File: config.mk
export PLATFORM = ihp-sg13g2
export DESIGN_NAME = hazard_scoreboard
export DESIGN_NICKNAME = d
export VERILOG_FILES = /design/src/rtl/hazard_pkg.sv /design/src/rtl/fwd_select.sv /design/src/rtl/hazard_scoreboard.sv
export SDC_FILE = /design/constraint.sdc
export NUM_CORES = 1
export LEC_CHECK = 0
export ABC_AREA = 1
export BUFFER_PORTS_ARGS = -buffer_cell sg13g2_buf_1
export CORE_ASPECT_RATIO = 0.5
export CORE_MARGIN = 20
export CORE_UTILIZATION = 30
export DETAILED_ROUTE_END_ITERATION = 10
export GPL_TIMING_DRIVEN = 0
export HOLD_SLACK_MARGIN = 0.06
export PLACE_DENSITY = 0.59
export SLEW_MARGIN = 20
export SYNTH_ARGS = -nofsm -noshare
export SYNTH_HDL_FRONTEND = slang
export SYNTH_SLANG_ARGS = --single-unit
export TNS_END_PERCENT = 10
File: constraint.sdc
create_clock -name clk -period 0.9 [get_ports clk]
set_input_delay 0.09 -clock clk [delete_from_list [all_inputs] [get_ports clk]]
set_output_delay 0.09 -clock clk [all_outputs]
set_load 0.05 [all_outputs]
File: src/rtl/hazard_pkg.sv
`default_nettype none
// hazard_pkg: slot record, multi-cycle unit state encoding and shared constants.
package hazard_pkg;

    localparam int MAX_REG_AW = 8;
    localparam logic [MAX_REG_AW-1:0] REG_ZERO = '0;

    // Register fields are stored at MAX_REG_AW and zero-extended from REG_AW.
    typedef struct packed {
        logic                  valid;
        logic [MAX_REG_AW-1:0] rd;
        logic                  reg_write;
        logic                  is_load;
        logic                  is_long;
        logic [MAX_REG_AW-1:0] rs1;
        logic [MAX_REG_AW-1:0] rs2;
        logic                  use_rs1;
        logic                  use_rs2;
    } slot_t;

    localparam slot_t BUBBLE = '0;

    typedef enum logic [0:0] {
        IDLE = 1'b0,
        BUSY = 1'b1
    } lu_state_e;

endpackage
`default_nettype wire

File: src/rtl/fwd_select.sv
`default_nettype none
// fwd_select: picks the youngest post-decode slot (k >= 2) whose result can be
// forwarded to a slot-1 operand; sel = k-1, or 0 for the register file.
module fwd_select
    import hazard_pkg::*;
#(
    parameter int PIPE_DEPTH      = 3,
    parameter int REG_AW          = 5,
    parameter int LOAD_READY_SLOT = 3,
    parameter int SEL_W           = $clog2(PIPE_DEPTH)
) (
    input  logic [REG_AW-1:0]            rs_i,
    input  logic [PIPE_DEPTH-1:0]        valid_i,
    input  logic [PIPE_DEPTH-1:0]        reg_write_i,
    input  logic [PIPE_DEPTH-1:0]        is_load_i,
    input  logic [PIPE_DEPTH*REG_AW-1:0] rd_i,
    output logic [SEL_W-1:0]             sel_o
);

    logic [PIPE_DEPTH-1:0] w_match;

    assign w_match[0] = 1'b0;

    for (genvar k = 2; k <= PIPE_DEPTH; k++) begin : g_match
        localparam bit LOAD_TOO_EARLY = (k < LOAD_READY_SLOT);
        logic [REG_AW-1:0] w_rd;
        assign w_rd = rd_i[(k-1)*REG_AW +: REG_AW];
        assign w_match[k-1] = valid_i[k-1] && reg_write_i[k-1]
                              && (w_rd != REG_ZERO[REG_AW-1:0]) && (w_rd == rs_i)
                              && !(is_load_i[k-1] && LOAD_TOO_EARLY);
    end

    // Scan oldest to youngest so the nearest producer overwrites the choice.
    always_comb begin
        sel_o = '0;
        for (int k = PIPE_DEPTH; k >= 2; k--) begin
            if (w_match[k-1]) begin
                sel_o = SEL_W'(k - 1);
            end
        end
    end

endmodule
`default_nettype wire

File: src/rtl/hazard_scoreboard.sv
`default_nettype none
// hazard_scoreboard: shadow-pipeline hazard unit (load-use, forwarding, redirect,
// multi-cycle stall). Define HAZARD_PERF_EN to build the stall/flush counters.
module hazard_scoreboard
    import hazard_pkg::*;
#(
    parameter int PIPE_DEPTH      = 3,
    parameter int REG_AW          = 5,
    parameter int LOAD_READY_SLOT = 3,
    parameter int SEL_W           = $clog2(PIPE_DEPTH)
) (
    input  logic              clk,
    input  logic              rst,
    input  logic              d_valid,
    input  logic [REG_AW-1:0] d_rs1,
    input  logic [REG_AW-1:0] d_rs2,
    input  logic              d_use_rs1,
    input  logic              d_use_rs2,
    input  logic [REG_AW-1:0] d_rd,
    input  logic              d_reg_write,
    input  logic              d_is_load,
    input  logic              d_is_long,
    input  logic              e_redirect,
    input  logic              lu_done,
    output logic              pc_en,
    output logic              f_d_en,
    output logic              d_e_en,
    output logic              f_d_flush,
    output logic              d_e_flush,
    output logic              lu_start,
    output logic [SEL_W-1:0]  fwd_sel_a,
    output logic [SEL_W-1:0]  fwd_sel_b,
    output logic [31:0]       stall_cycles,
    output logic [31:0]       flush_count
);

    slot_t     slot_q [1:PIPE_DEPTH];
    slot_t     slot_d [1:PIPE_DEPTH];
    lu_state_e state_q, state_d;

    slot_t w_dec;
    logic  w_start;
    logic  w_freeze;
    logic  w_redirect;
    logic  w_load_use;

    always_comb begin
        w_dec = BUBBLE;
        if (d_valid) begin
            w_dec.valid     = 1'b1;
            w_dec.rd        = MAX_REG_AW'(d_rd);
            w_dec.reg_write = d_reg_write;
            w_dec.is_load   = d_is_load;
            w_dec.is_long   = d_is_long;
            w_dec.rs1       = MAX_REG_AW'(d_rs1);
            w_dec.rs2       = MAX_REG_AW'(d_rs2);
            w_dec.use_rs1   = d_use_rs1;
            w_dec.use_rs2   = d_use_rs2;
        end
    end

    // A load in slot j is still too young for the decode consumer while j+1 < LOAD_READY_SLOT.
    always_comb begin
        w_load_use = 1'b0;
        for (int j = 1; j <= PIPE_DEPTH; j++) begin
            if ((j + 1 < LOAD_READY_SLOT) && slot_q[j].valid && slot_q[j].is_load
                && (slot_q[j].rd != REG_ZERO)
                && ((w_dec.use_rs1 && (slot_q[j].rd == w_dec.rs1))
                    || (w_dec.use_rs2 && (slot_q[j].rd == w_dec.rs2)))) begin
                w_load_use = 1'b1;
            end
        end
    end

    always_comb begin
        state_d  = state_q;
        w_start  = 1'b0;
        w_freeze = 1'b0;
        case (state_q)
            IDLE: begin
                if (slot_q[1].valid && slot_q[1].is_long) begin
                    w_start = 1'b1;
                    if (!lu_done) begin
                        state_d  = BUSY;
                        w_freeze = 1'b1;
                    end
                end
            end
            BUSY: begin
                if (lu_done) begin
                    state_d = IDLE;
                end else begin
                    w_freeze = 1'b1;
                end
            end
            default: state_d = IDLE;
        endcase
    end

    assign lu_start   = w_start;
    assign w_redirect = e_redirect && slot_q[1].valid && !slot_q[1].is_long && !w_freeze;

    always_comb begin
        pc_en     = 1'b1;
        f_d_en    = 1'b1;
        d_e_en    = 1'b1;
        f_d_flush = 1'b0;
        d_e_flush = 1'b0;
        if (w_freeze) begin
            pc_en  = 1'b0;
            f_d_en = 1'b0;
            d_e_en = 1'b0;
        end else if (w_redirect) begin
            f_d_flush = 1'b1;
            d_e_flush = 1'b1;
        end else if (w_load_use) begin
            pc_en     = 1'b0;
            f_d_en    = 1'b0;
            d_e_flush = 1'b1;
        end
    end

    // Older slots always drain; a freeze holds slot 1 and injects a bubble behind it.
    always_comb begin
        slot_d = slot_q;
        for (int k = PIPE_DEPTH; k >= 3; k--) begin
            slot_d[k] = slot_q[k-1];
        end
        if (w_freeze) begin
            slot_d[2] = BUBBLE;
        end else begin
            slot_d[2] = slot_q[1];
            slot_d[1] = (d_e_en && !d_e_flush) ? w_dec : BUBBLE;
        end
    end

    always_ff @(posedge clk or posedge rst) begin
        if (rst) begin
            state_q <= IDLE;
            for (int k = 1; k <= PIPE_DEPTH; k++) begin
                slot_q[k] <= BUBBLE;
            end
        end else begin
            state_q <= state_d;
            slot_q  <= slot_d;
        end
    end

    logic [PIPE_DEPTH-1:0]        w_slot_valid;
    logic [PIPE_DEPTH-1:0]        w_slot_wr;
    logic [PIPE_DEPTH-1:0]        w_slot_ld;
    logic [PIPE_DEPTH*REG_AW-1:0] w_slot_rd;

    for (genvar k = 1; k <= PIPE_DEPTH; k++) begin : g_flat
        assign w_slot_valid[k-1]                  = slot_q[k].valid;
        assign w_slot_wr[k-1]                     = slot_q[k].reg_write;
        assign w_slot_ld[k-1]                     = slot_q[k].is_load;
        assign w_slot_rd[(k-1)*REG_AW +: REG_AW]  = slot_q[k].rd[REG_AW-1:0];
    end

    fwd_select #(
        .PIPE_DEPTH      (PIPE_DEPTH),
        .REG_AW          (REG_AW),
        .LOAD_READY_SLOT (LOAD_READY_SLOT),
        .SEL_W           (SEL_W)
    ) u_fwd_a (
        .rs_i        (slot_q[1].rs1[REG_AW-1:0]),
        .valid_i     (w_slot_valid),
        .reg_write_i (w_slot_wr),
        .is_load_i   (w_slot_ld),
        .rd_i        (w_slot_rd),
        .sel_o       (fwd_sel_a)
    );

    fwd_select #(
        .PIPE_DEPTH      (PIPE_DEPTH),
        .REG_AW          (REG_AW),
        .LOAD_READY_SLOT (LOAD_READY_SLOT),
        .SEL_W           (SEL_W)
    ) u_fwd_b (
        .rs_i        (slot_q[1].rs2[REG_AW-1:0]),
        .valid_i     (w_slot_valid),
        .reg_write_i (w_slot_wr),
        .is_load_i   (w_slot_ld),
        .rd_i        (w_slot_rd),
        .sel_o       (fwd_sel_b)
    );

`ifdef HAZARD_PERF_EN
    logic [31:0] stall_q;
    logic [31:0] flush_q;

    always_ff @(posedge clk or posedge rst) begin
        if (rst) begin
            stall_q <= '0;
            flush_q <= '0;
        end else begin
            if (!pc_en && (stall_q != 32'hFFFF_FFFF)) begin
                stall_q <= stall_q + 32'd1;
            end
            if (f_d_flush && (flush_q != 32'hFFFF_FFFF)) begin
                flush_q <= flush_q + 32'd1;
            end
        end
    end

    assign stall_cycles = stall_q;
    assign flush_count  = flush_q;
`else
    assign stall_cycles = '0;
    assign flush_count  = '0;
`endif

endmodule
`default_nettype wire

==> results of run 1 <==
[stage by stage]
step	utilization (%)	std cells	setup slack (ns)	power, µW
after floorplan	-	328	-0.337	3030
after global placement	38.0	362	-0.419	3160
after detailed placement	38.9	377	-0.774	3180
after CTS	44.2	410	-0.352	4460
after global routing	45.1	413	-0.427	4650
final	45.1	413	-0.335	4500
[where the power goes]
part,internal (µW),switching [µW]
registers,2300,92.7
logic,354,574
clock network,749,427
total,3400,1090
[worst paths after layout]
check | from | to | slack [ns]
min in group asynchronous | rst | state_q | 0.26
setup reg to reg | slot_q[85] | slot_q[70] | -0.23
hold reg to reg | slot_d[20] | slot_q[20] | 0.20
setup / recovery | slot_q[81] | pc_en | -0.34
max in group asynchronous | rst | slot_d[21] | 0.16
hold / removal | d_rd[4] | slot_q[85] | 0.09
[Yosys cell counts, drive strengths merged]
| cell type | count |
|---|---|
| xnor2 | 12 |
| tielo | 1 |
| a21o | 2 |
| nor2b | 5 |
| o21ai | 1 |
| nand2 | 52 |
| inv | 13 |
| nand4 | 22 |
| nand3 | 5 |
| nand2b | 3 |
| nor3 | 5 |
| nand3b | 1 |
| dfrbpq | 35 |
| nor4 | 3 |
| nor2 | 15 |
| xor2 | 13 |
| a21oi | 3 |
| buf | 74 |
[final cells by class]
type / instances / area, µm² / share of cell area (%)
tie cells: 64 / 464 / 8.57
flip-flops and latches: 35 / 1730 / 31.9
clock buffers: 9 / 212 / 3.92
multi-input cells: 142 / 1440 / 26.6
clock inverters: 5 / 27.2 / 0.502
inverters: 13 / 90.7 / 1.67
plain buffers: 73 / 657 / 12.1
repair buffers: 72 / 797 / 14.7
[cell usage in the layout, fill, tap and decap left out, types with 2 or more instances in the layout]
| master | instances |
|---|---|
| buf_1 | 113 |
| tielo | 64 |
| nand2_1 | 47 |
| dfrbpq_1 | 27 |
| nand4_1 | 22 |
| buf_8 | 20 |
| xor2_1 | 13 |
| xnor2_1 | 12 |
| inv_1 | 11 |
| buf_2 | 10 |
| nor2_1 | 8 |
| dfrbpq_2 | 8 |
| nor2_2 | 7 |
| buf_4 | 7 |
| nand2_2 | 5 |
| inv_2 | 5 |
| nand3_1 | 5 |
| nor2b_1 | 4 |
| nor3_1 | 4 |
| buf_16 | 4 |
| nand2b_1 | 3 |
| inv_4 | 2 |
| a21oi_1 | 2 |
| nor4_2 | 2 |
[layer usage]
layer / up-vias / part of all wire, % / GRT usage (%)
Metal5: - / 0 / 0
Metal4: 0 / 1.0 / 0
Metal3: 26 / 47 / 8.77
Metal2: 805 / 52 / 12.2
Metal1: 1048 / - / -
[sequential cells by signal, indices dropped and copies added, names as in the netlist]
| name | flops |
|---|---|
| slot_q | 26 |
| state_q | 1 |
| slot_d | 8 |
[logic make-up (layout without fill, tap and decap cells)]
logic type,count (synthesis),in the layout,share of synthesized area (%)
other,1,64,0.190
buffers and inverters,87,172,18.9
and+or+nand+nor,111,111,24.8
AOI/OAI and AO/OA,6,6,1.62
DFF,35,35,45.0
xor gates and xnor gates,25,25,9.52
[what timing repair did]
action | in CTS | in global routing
setup buffers | 20 | 3
hold buffers | 0 | 0
pin swaps | 21 | 10
endpoints found under the setup margin | 35 | 33
resized for setup | 57 | 15
[worst min-delay path: stages]
cell and delay [ns]:
buf_1 0.05, nand4_1 0.04, nand2_1 0.04
==> summary.md, run 1 <==
| Metric | Value |
|---|---|
| Status | `finished, violations left` |
| Failing checks | `negative setup slack` |
| Initial antenna violation count | `0` |
| Placement Cell Area | `4680 µm²` |
| HPWL Detailed | `7.19 mm` |
| Total Wirelength | `9.02 mm` |
| Initial Util | `31.7%` |
| Via-to-Cell Ratio | `4.55` |
| I/O Pins | `99` |
| Slowest-stage cell, CP | `dfrbpq_2` |
| Final Instance Area | `5420 µm²` |
| TritonCTS clock tree | `done` |
| WHS | `0.0852 ns` |
| Leading area contributor after synthesis | `dfrbpq_1` |
| Register area share after synthesis | `45.0%` |
| Max-cap violations | `0` |
| Worst Skew | `0.00245 ns` |
| Arr. time, crit path | `1.15 ns` |
| Placer Congestion | `0.603` |
| First-pass GRT wire length | `13.6 mm` |
| IO Port Bufs | `34` |
| Worst slew margin | `90.6%` |
| Hold Path Stages | `3` |
| Leak | `0.445 µW` |
| Root buf cell | `buf_8` |
| Tapcell Cnt | `0` |
| Highest Clock Rate | `810 MHz` |
| Post-layout min period | `1.24 ns` |
| PwrDens | `830 nW/µm²` |
| Layout area overhead | `42.2%` |
| Final number of max-transition violations | `0` |
| CTS H-tree depth | `3` |
| Filler cell count | `732` |
| Wire per inst | `21.8 µm` |
| Total number of vias | `1879` |
| Tot GR Track Use | `5.14%` |
| Crit start category | `flip-flop` |
| Buf+Inv Stages, Crit Path | `4` |
| Metal3 WL | `4.24 mm` |
| Max clock buf depth | `2` |
| CP dominant cell by count | `nand2_1` |
| Setup_tns | `-5.75 ns` |
| GRT overflow | `0` |
| Antenna cells | `0` |
| Post-Synthesis Cells | `265` |
| CP Class | `flip-flop to output pin` |
| Final Net Count | `435` |
| Insertion delay to the later sink of the worst-skew pair | `0.17 ns` |
| TritonRoute pass-1 iters | `4` |
| Die area | `23900 µm²` |
| Setup ws final | `-0.335 ns` |
| Die height | `120 µm` |
| Synth unique cells | `25` |
| Routed Antenna Nets | `0` |
| Critical Path Stages | `11` |
| Crit-path cells | `inv_2 > nand2_1 > nand2_1 > nor2_1 > nand3_1 > nand2_1 > nand2_2 > buf_4 > a21o_2 > buf_8 > buf_8` |
| Worst slew pin tran | `0.235 ns` |
| CP Capture Type | `output pin` |
| R2R cell count | `11` |
| Area contributors post-synth | `dfrbpq_1 45%, buf_1 13%, nand2_1 9.7%` |
| Synth Area per Inst | `14.4 µm²` |
| Largest net degree at the start of global routing | `9` |
| Die W | `199 µm` |
| CP Max Fanout | `4` |
| Final setup viols | `28` |
| Wl on Metal2 | `4.69 mm` |
| CTS Buf Count | `9` |
| Critical Path RT | `0.81 ns` |
| Max-fanout violation count | `0` |
| Sink Count | `35` |
| Area share of the largest cell type after synthesis | `45.0%` |
| Share of cells above drive strength 1 | `17.9%` |
| DRC Markers | `0` |
| Unrepaired setup endpoints after global routing | `true` |
| Final hold viol count | `0` |
| Hold crit path type | `input pin to flip-flop` |
| Routed wl Metal4 | `90 µm` |
| Yosys warns | `1` |
| DR iter-0 viols | `98` |
| Core area | `12000 µm²` |
| Rows | `20` |
| Maximum vdd drop | `12.7 mV` |
| #FFs+latches synth | `35` |
| Largest delay share family, worst path | `simple AND/OR/NAND/NOR gates` |
| Synth Cell Area | `3810 µm²` |
| Vias in the first global route | `2002` |
| CP max stage delay | `0.21 ns` |
| Clk slew on worst S/H paths | `0.03 ns` |
| Period utilization | `137%` |
Power figures use the tool's default switching activity.
==> inputs of run 2 (changes only) <==
--- a/config.mk
+++ b/config.mk
@@ -7,7 +7,7 @@
 export LEC_CHECK = 0
 export ABC_AREA = 1
 export BUFFER_PORTS_ARGS = -buffer_cell sg13g2_buf_1
-export CORE_ASPECT_RATIO = 0.5
+export CORE_ASPECT_RATIO = 1.2
 export CORE_MARGIN = 20
 export CORE_UTILIZATION = 30
 export DETAILED_ROUTE_END_ITERATION = 10
==> run 2 against run 1 <==
  * The flow still finishes with violations (negative setup slack)
  * Count of clock-buffer cells in the layout unchanged
  * First-iteration DRC count increased by 36%
  * Combinational power increased by 11%
  * Register-to-register slack got worse by 0.14 ns
  * Largest cell class is now non-clock buffers
  * Highest routed layer unchanged
==> summary.md, run 2 (same netlist as run 1, synthesis figures left out) <==
| Metric | Value |
|---|---|
| Wire per inst | `21.7 µm` |
| Most common cell after layout, fill and taps aside | `buf_1` |
| Max clock buf depth | `2` |
| Commonest cells after routing, fill and taps aside | `127 x buf_1, 64 x tielo, 42 x nand2_1` |
| Total number of vias | `1970` |
| HPWL Detailed | `7.51 mm` |
| GRT overflow | `0` |
| CTS Buf Count | `9` |
| Unrepaired setup endpoints after global routing | `true` |
| Insertion delay to the later sink of the worst-skew pair | `0.23 ns` |
| Largest net degree at the start of global routing | `9` |
| Arr. time, crit path | `1.26 ns` |
| Failing checks | `negative setup slack` |
| Dpl cells | `377` |
| Slack of the worst reg-to-reg path | `-0.37 ns` |
| PwrDens | `726 nW/µm²` |
| Antenna cells | `0` |
| Worst slew pin tran | `0.234 ns` |
| Core area | `12000 µm²` |
| CP Class | `flip-flop to output pin` |
| Wl on Metal2 | `5.68 mm` |
| Non-Filler Instances | `440` |
| Initial antenna violation count | `0` |
| Initial Util | `31.7%` |
| Tapcell Cnt | `0` |
| TritonCTS clock tree | `done` |
| Filler cell count | `725` |
| Die area | `23400 µm²` |
| Routed wl Metal4 | `218 µm` |
| Sw frac | `25.8%` |
| Hold crit path type | `input pin to flip-flop` |
| CP Max Fanout | `4` |
| Critical Path End | `pc_en` |
| Flip-flop count of the largest register after layout | `26` |
| Largest register by flop count | `slot_q` |
| Setup ws final | `-0.446 ns` |
| DRC Markers | `0` |
| Status | `finished, violations left` |
| Layout area overhead | `51.4%` |
| First-pass GRT wire length | `14.8 mm` |
| Final Net Count | `462` |
| IO Port Bufs | `34` |
| Placer Congestion | `0.559` |
| Highest routing layer actually used | `Metal4` |
| Total internal power | `3110 µW` |
| Final hold viol count | `0` |
| Metal3 WL | `3.65 mm` |
| Worst slack at placement | `-0.753 ns` |
| Period utilization | `150%` |
| Via-to-Cell Ratio | `4.48` |
| Crit start category | `flip-flop` |
| Die W | `143 µm` |
| Leak | `0.429 µW` |
| Reg power frac | `56.9%` |
| Highest Clock Rate | `743 MHz` |
| Critical path origin | `slot_q[85]` |
| Routed Antenna Nets | `0` |
| Clk slew on worst S/H paths | `0.04 ns` |
| Max-cap violations | `0` |
| Sink Count | `35` |
| Final number of max-transition violations | `0` |
| Critical Path RT | `0.81 ns` |
| Clock power frac | `18.4%` |
| DR iter-0 viols | `133` |
| Net Sw Power | `1080 µW` |
| Share of cells above drive strength 1 | `19.1%` |
| Root buf cell | `buf_4` |
| I/O Pins | `99` |
| Die height | `163 µm` |
| Logic gate share of total power | `24.7%` |
| Worst slew margin | `90.7%` |
| Critical R2R Launch | `slot_q[85]` |
| Max-fanout violation count | `0` |
| CP Capture Type | `output pin` |
| Tot GR Track Use | `5.83%` |
| R2R cell count | `15` |
| Rows | `31` |
| Post-layout min period | `1.35 ns` |
| Final setup viols | `29` |
| Worst Skew | `0.00855 ns` |
| Maximum vdd drop | `10.5 mV` |
| Vias in the first global route | `2132` |
| R2R Path End | `slot_d[25]` |
| Total Wirelength | `9.55 mm` |
| CTS H-tree depth | `3` |
| TritonRoute pass-1 iters | `4` |
## run 2: how the worst min path moves through the flow
stage | from | end | slack, ns | cells after the start
after global placement | slot_d[20] | slot_q[20] | 0.20 | 0
final | d_rs1[3] | slot_q[73] | 0.07 | 3
after detailed placement | slot_d[20] | slot_q[20] | 0.20 | 0
after floorplan | d_rs2[0] | slot_q[62] | 0.19 | 2
after CTS | d_rs2[2] | slot_q[64] | 0.06 | 3
after global routing | d_rs2[1] | slot_q[63] | 0.07 | 3
## run 2: power groups by stage
stage | registers, µW | logic [µW] | clock network, µW
detailed placement | 2400 | 784 | 0
global route | 2400 | 1110 | 850
floorplan | 2370 | 660 | 0
CTS | 2380 | 973 | 786
finish | 2390 | 1030 | 770
global placement | 2400 | 756 | 0
## run 2: layer usage
layer	vias up	global-route usage (%)
Metal5	-	0
Metal4	0	0.199
Metal3	31	7.99
Metal2	840	16.1
Metal1	1099	-
## run 2: metrics by stage
step | total power [µW] | util (%) | instance area [µm²] | TNS [ns] | hold slack, ns
floorplan | 3030 | - | 4320 | -4.10 | 0.193
global placement | 3160 | 37.9 | 4570 | -14.31 | 0.198
detailed placement | 3190 | 38.8 | 4680 | -14.92 | 0.198
CTS | 4140 | 47.1 | 5670 | -7.54 | 0.0604
global route | 4360 | 47.9 | 5770 | -10.76 | 0.0695
finish | 4190 | 47.9 | 5770 | -8.18 | 0.0657
## run 2: timing repair
action,in CTS,in global routing
pin swaps,21,13
endpoints found under the setup margin,37,36
hold buffers,10,0
resized for setup,67,23
cloned,0,0
setup buffers,47,6
endpoints found under the hold margin,10,0
## run 2: worst max-delay path: stages (launching register included)
cell and delay (ns):
dfrbpq_2 0.22, buf_8 0.09, nand2_2 0.04, nand2_2 0.05, nor2_2 0.05, nand3_1 0.07, nand2_1 0.06, nand2_2 0.07
buf_8 0.09, a21o_2 0.14, buf_8 0.08, buf_16 0.07
## run 2: cell type report
cell class / instances / area [µm²] / share of cell area (%)
buffer: 73 / 664 / 11.5
multi-input combinational: 142 / 1470 / 25.4
clock buffer: 9 / 131 / 2.26
inverter: 13 / 92.5 / 1.60
sequential: 35 / 1730 / 30.0
timing repair buffer: 99 / 1190 / 20.7
clock inverter: 5 / 27.2 / 0.472
tie: 64 / 464 / 8.05
==> inputs of run 3 (changes only) <==
--- a/config.mk
+++ b/config.mk
@@ -9,11 +9,11 @@
 export BUFFER_PORTS_ARGS = -buffer_cell sg13g2_buf_1
 export CORE_ASPECT_RATIO = 1.2
 export CORE_MARGIN = 20
-export CORE_UTILIZATION = 30
+export CORE_UTILIZATION = 40
 export DETAILED_ROUTE_END_ITERATION = 10
 export GPL_TIMING_DRIVEN = 0
-export HOLD_SLACK_MARGIN = 0.06
-export PLACE_DENSITY = 0.59
+export HOLD_SLACK_MARGIN = 0.02
+export PLACE_DENSITY = 0.75
 export SLEW_MARGIN = 20
 export SYNTH_ARGS = -nofsm -noshare
 export SYNTH_HDL_FRONTEND = slang
==> run 3 against run 2 <==
  * The flow still finishes with violations (negative setup slack)
  * Sequential power about the same
  * Sequential share of layout area up 2.1 points
  * Design area down 6.1%
  * Fmax up 1.2%
  * Register-to-register slack better by 0.14 ns
  * Final cell count down 8.0%
  * Highest routed layer unchanged
  * Hold slack worse by 0.026 ns
  * Via count down 7.3%
  * Count of clock-buffer cells in the layout unchanged
==> summary.md, run 3 (same netlist as run 1, synthesis figures left out) <==
| Metric | Value |
|---|---|
| Total power | `4090 µW` |
| Worst slew pin tran | `0.232 ns` |
| WHS | `0.0396 ns` |
| DRC Markers | `0` |
| Clk slew on worst S/H paths | `0.04 ns` |
| Wl on Metal2 | `5.34 mm` |
| Reg power frac | `58.6%` |
| Final number of max-transition violations | `0` |
| Status | `finished, violations left` |
| Tot GR Track Use | `6.51%` |
| TritonCTS clock tree | `done` |
| Die W | `129 µm` |
| R2R cell count | `11` |
| HPWL Detailed | `6.99 mm` |
| Leak | `0.264 µW` |
| Root buf cell | `buf_4` |
| Clock power frac | `18.1%` |
| Worst slack at placement | `-0.783 ns` |
| CTS H-tree depth | `3` |
| Max-cap violations | `0` |
| Share of cells above drive strength 1 | `21.0%` |
| Critical Path RT | `0.81 ns` |
| PwrDens | `755 nW/µm²` |
| Final hold viol count | `0` |
| GRT overflow | `0` |
| Final Net Count | `427` |
| Metal3 WL | `3.25 mm` |
| Wire per inst | `21.8 µm` |
| Routed Antenna Nets | `0` |
| First-pass GRT wire length | `13.3 mm` |
| Initial Util | `42.0%` |
| Largest net degree at the start of global routing | `9` |
| Die height | `147 µm` |
| Final setup viols | `28` |
| Critical R2R Launch | `slot_q[78]` |
| Max clock buf depth | `2` |
| Layout area overhead | `42.2%` |
| Die area | `19000 µm²` |
| Via-to-Cell Ratio | `4.51` |
| Commonest cells after routing, fill and taps aside | `105 x buf_1, 64 x tielo, 42 x nand2_1` |
| Routed wl Metal4 | `231 µm` |
| Post-layout min period | `1.33 ns` |
| Largest register by flop count | `slot_q` |
| Most common cell after layout, fill and taps aside | `buf_1` |
| CP Capture Type | `output pin` |
| Hold crit path type | `input pin to flip-flop` |
| Net Sw Power | `1030 µW` |
| Period utilization | `148%` |
| Critical Path End | `pc_en` |
| CP Max Fanout | `5` |
| Slack of the worst reg-to-reg path | `-0.23 ns` |
| Total internal power | `3060 µW` |
| CTS Buf Count | `9` |
| Core area | `9060 µm²` |
| Worst slew margin | `90.7%` |
| Dpl cells | `377` |
| CP Class | `flip-flop to output pin` |
| Placer Congestion | `0.538` |
| Critical path origin | `slot_q[83]` |
| Failing checks | `negative setup slack` |
| Antenna cells | `0` |
| Logic gate share of total power | `23.4%` |
| R2R Path End | `slot_q[71]` |
| Maximum vdd drop | `7.05 mV` |
| DR iter-0 viols | `68` |
| Total Wirelength | `8.82 mm` |
| Rows | `27` |
| Crit start category | `flip-flop` |
| Highest Clock Rate | `752 MHz` |
| Sw frac | `25.2%` |
| Unrepaired setup endpoints after global routing | `true` |
| Worst Skew | `0.00340 ns` |
| Arr. time, crit path | `1.24 ns` |
| Setup_tns | `-5.99 ns` |
| TritonRoute pass-1 iters | `4` |
| Non-Filler Instances | `405` |
| Setup ws final | `-0.430 ns` |
| Max-fanout violation count | `0` |
| I/O Pins | `99` |
| Insertion delay to the later sink of the worst-skew pair | `0.22 ns` |
| Initial antenna violation count | `0` |
| IO Port Bufs | `34` |
| Tapcell Cnt | `0` |
| Flip-flop count of the largest register after layout | `26` |
| Sink Count | `35` |
| Total number of vias | `1826` |
| Vias in the first global route | `1886` |
run 3: changes by cell type in the layout (fill, tap and decap cells not counted), moves of 2 or more:
cell           previous run  this run
dfrbpq_1                 26        21
buf_1                   127       105
dfrbpq_2                  9        14
dlygate4sd3_1            10         1
buf_2                     9         6
buf_8                    14        16
buf_4                    15        13
run 3: layout make-up:
type                       instances  area [µm²]
buffer                            73         680
clock buffer                       9         131
clock inverter                     5        27.2
fill                             499        3640
inverter                          13        94.3
multi-input combinational        142        1470
sequential                        35        1740
tie                               64         464
timing repair buffer              64         815
run 3: power by group through the flow:
stage	Sequential [µW]	Clock, µW	Combinational, µW
after floorplan	2370	0	660
after global placement	2400	0	743
after global routing	2410	817	1020
after CTS	2390	759	883
final	2400	739	955
after detailed placement	2400	0	773
run 3: per-layer routing:
layer,GRT usage [%],up-vias,part of all wire [%]
Metal1,-,1034,-
Metal2,18.0,753,61
Metal3,8.77,39,37
Metal4,0.194,0,2.6
Metal5,0,-,0
run 3: repair_timing:
action / CTS / global route
setup buffers: 14 / 0
gates resized for setup: 69 / 24
pin swaps: 21 / 8
hold buffers: 0 / 1
hold endpoints to repair: 0 / 1
gates cloned: 0 / 0
endpoints found under the setup margin: 37 / 35
run 3: worst min path at each step:
stage | from | endpoint | slack [ns] | cells past startpoint
after floorplan | d_rs2[0] | slot_q[62] | 0.19 | 2
after global placement | slot_d[20] | slot_q[20] | 0.20 | 0
after detailed placement | slot_d[20] | slot_q[20] | 0.20 | 0
after CTS | d_is_load | slot_q[79] | 0.02 | 3
after global routing | d_reg_write | slot_q[80] | 0.03 | 3
final | d_rd[0] | slot_q[81] | 0.04 | 3
run 3: critical path, cell delays in order, from the launching register on:
cell	delay (ns)
dfrbpq_2	0.21
xor2_1	0.11
nor2b_1	0.07
nand3_1	0.10
nand2_1	0.07
nand2_2	0.07
buf_8	0.09
a21o_2	0.15
buf_8	0.08
buf_16	0.08
run 3: through the flow:
step	utilization [%]	instance area, µm²
after CTS	58.0	5260
final	59.8	5420
after detailed placement	51.6	4680
after floorplan	-	4320
after global routing	59.8	5420
after global placement	50.4	4570
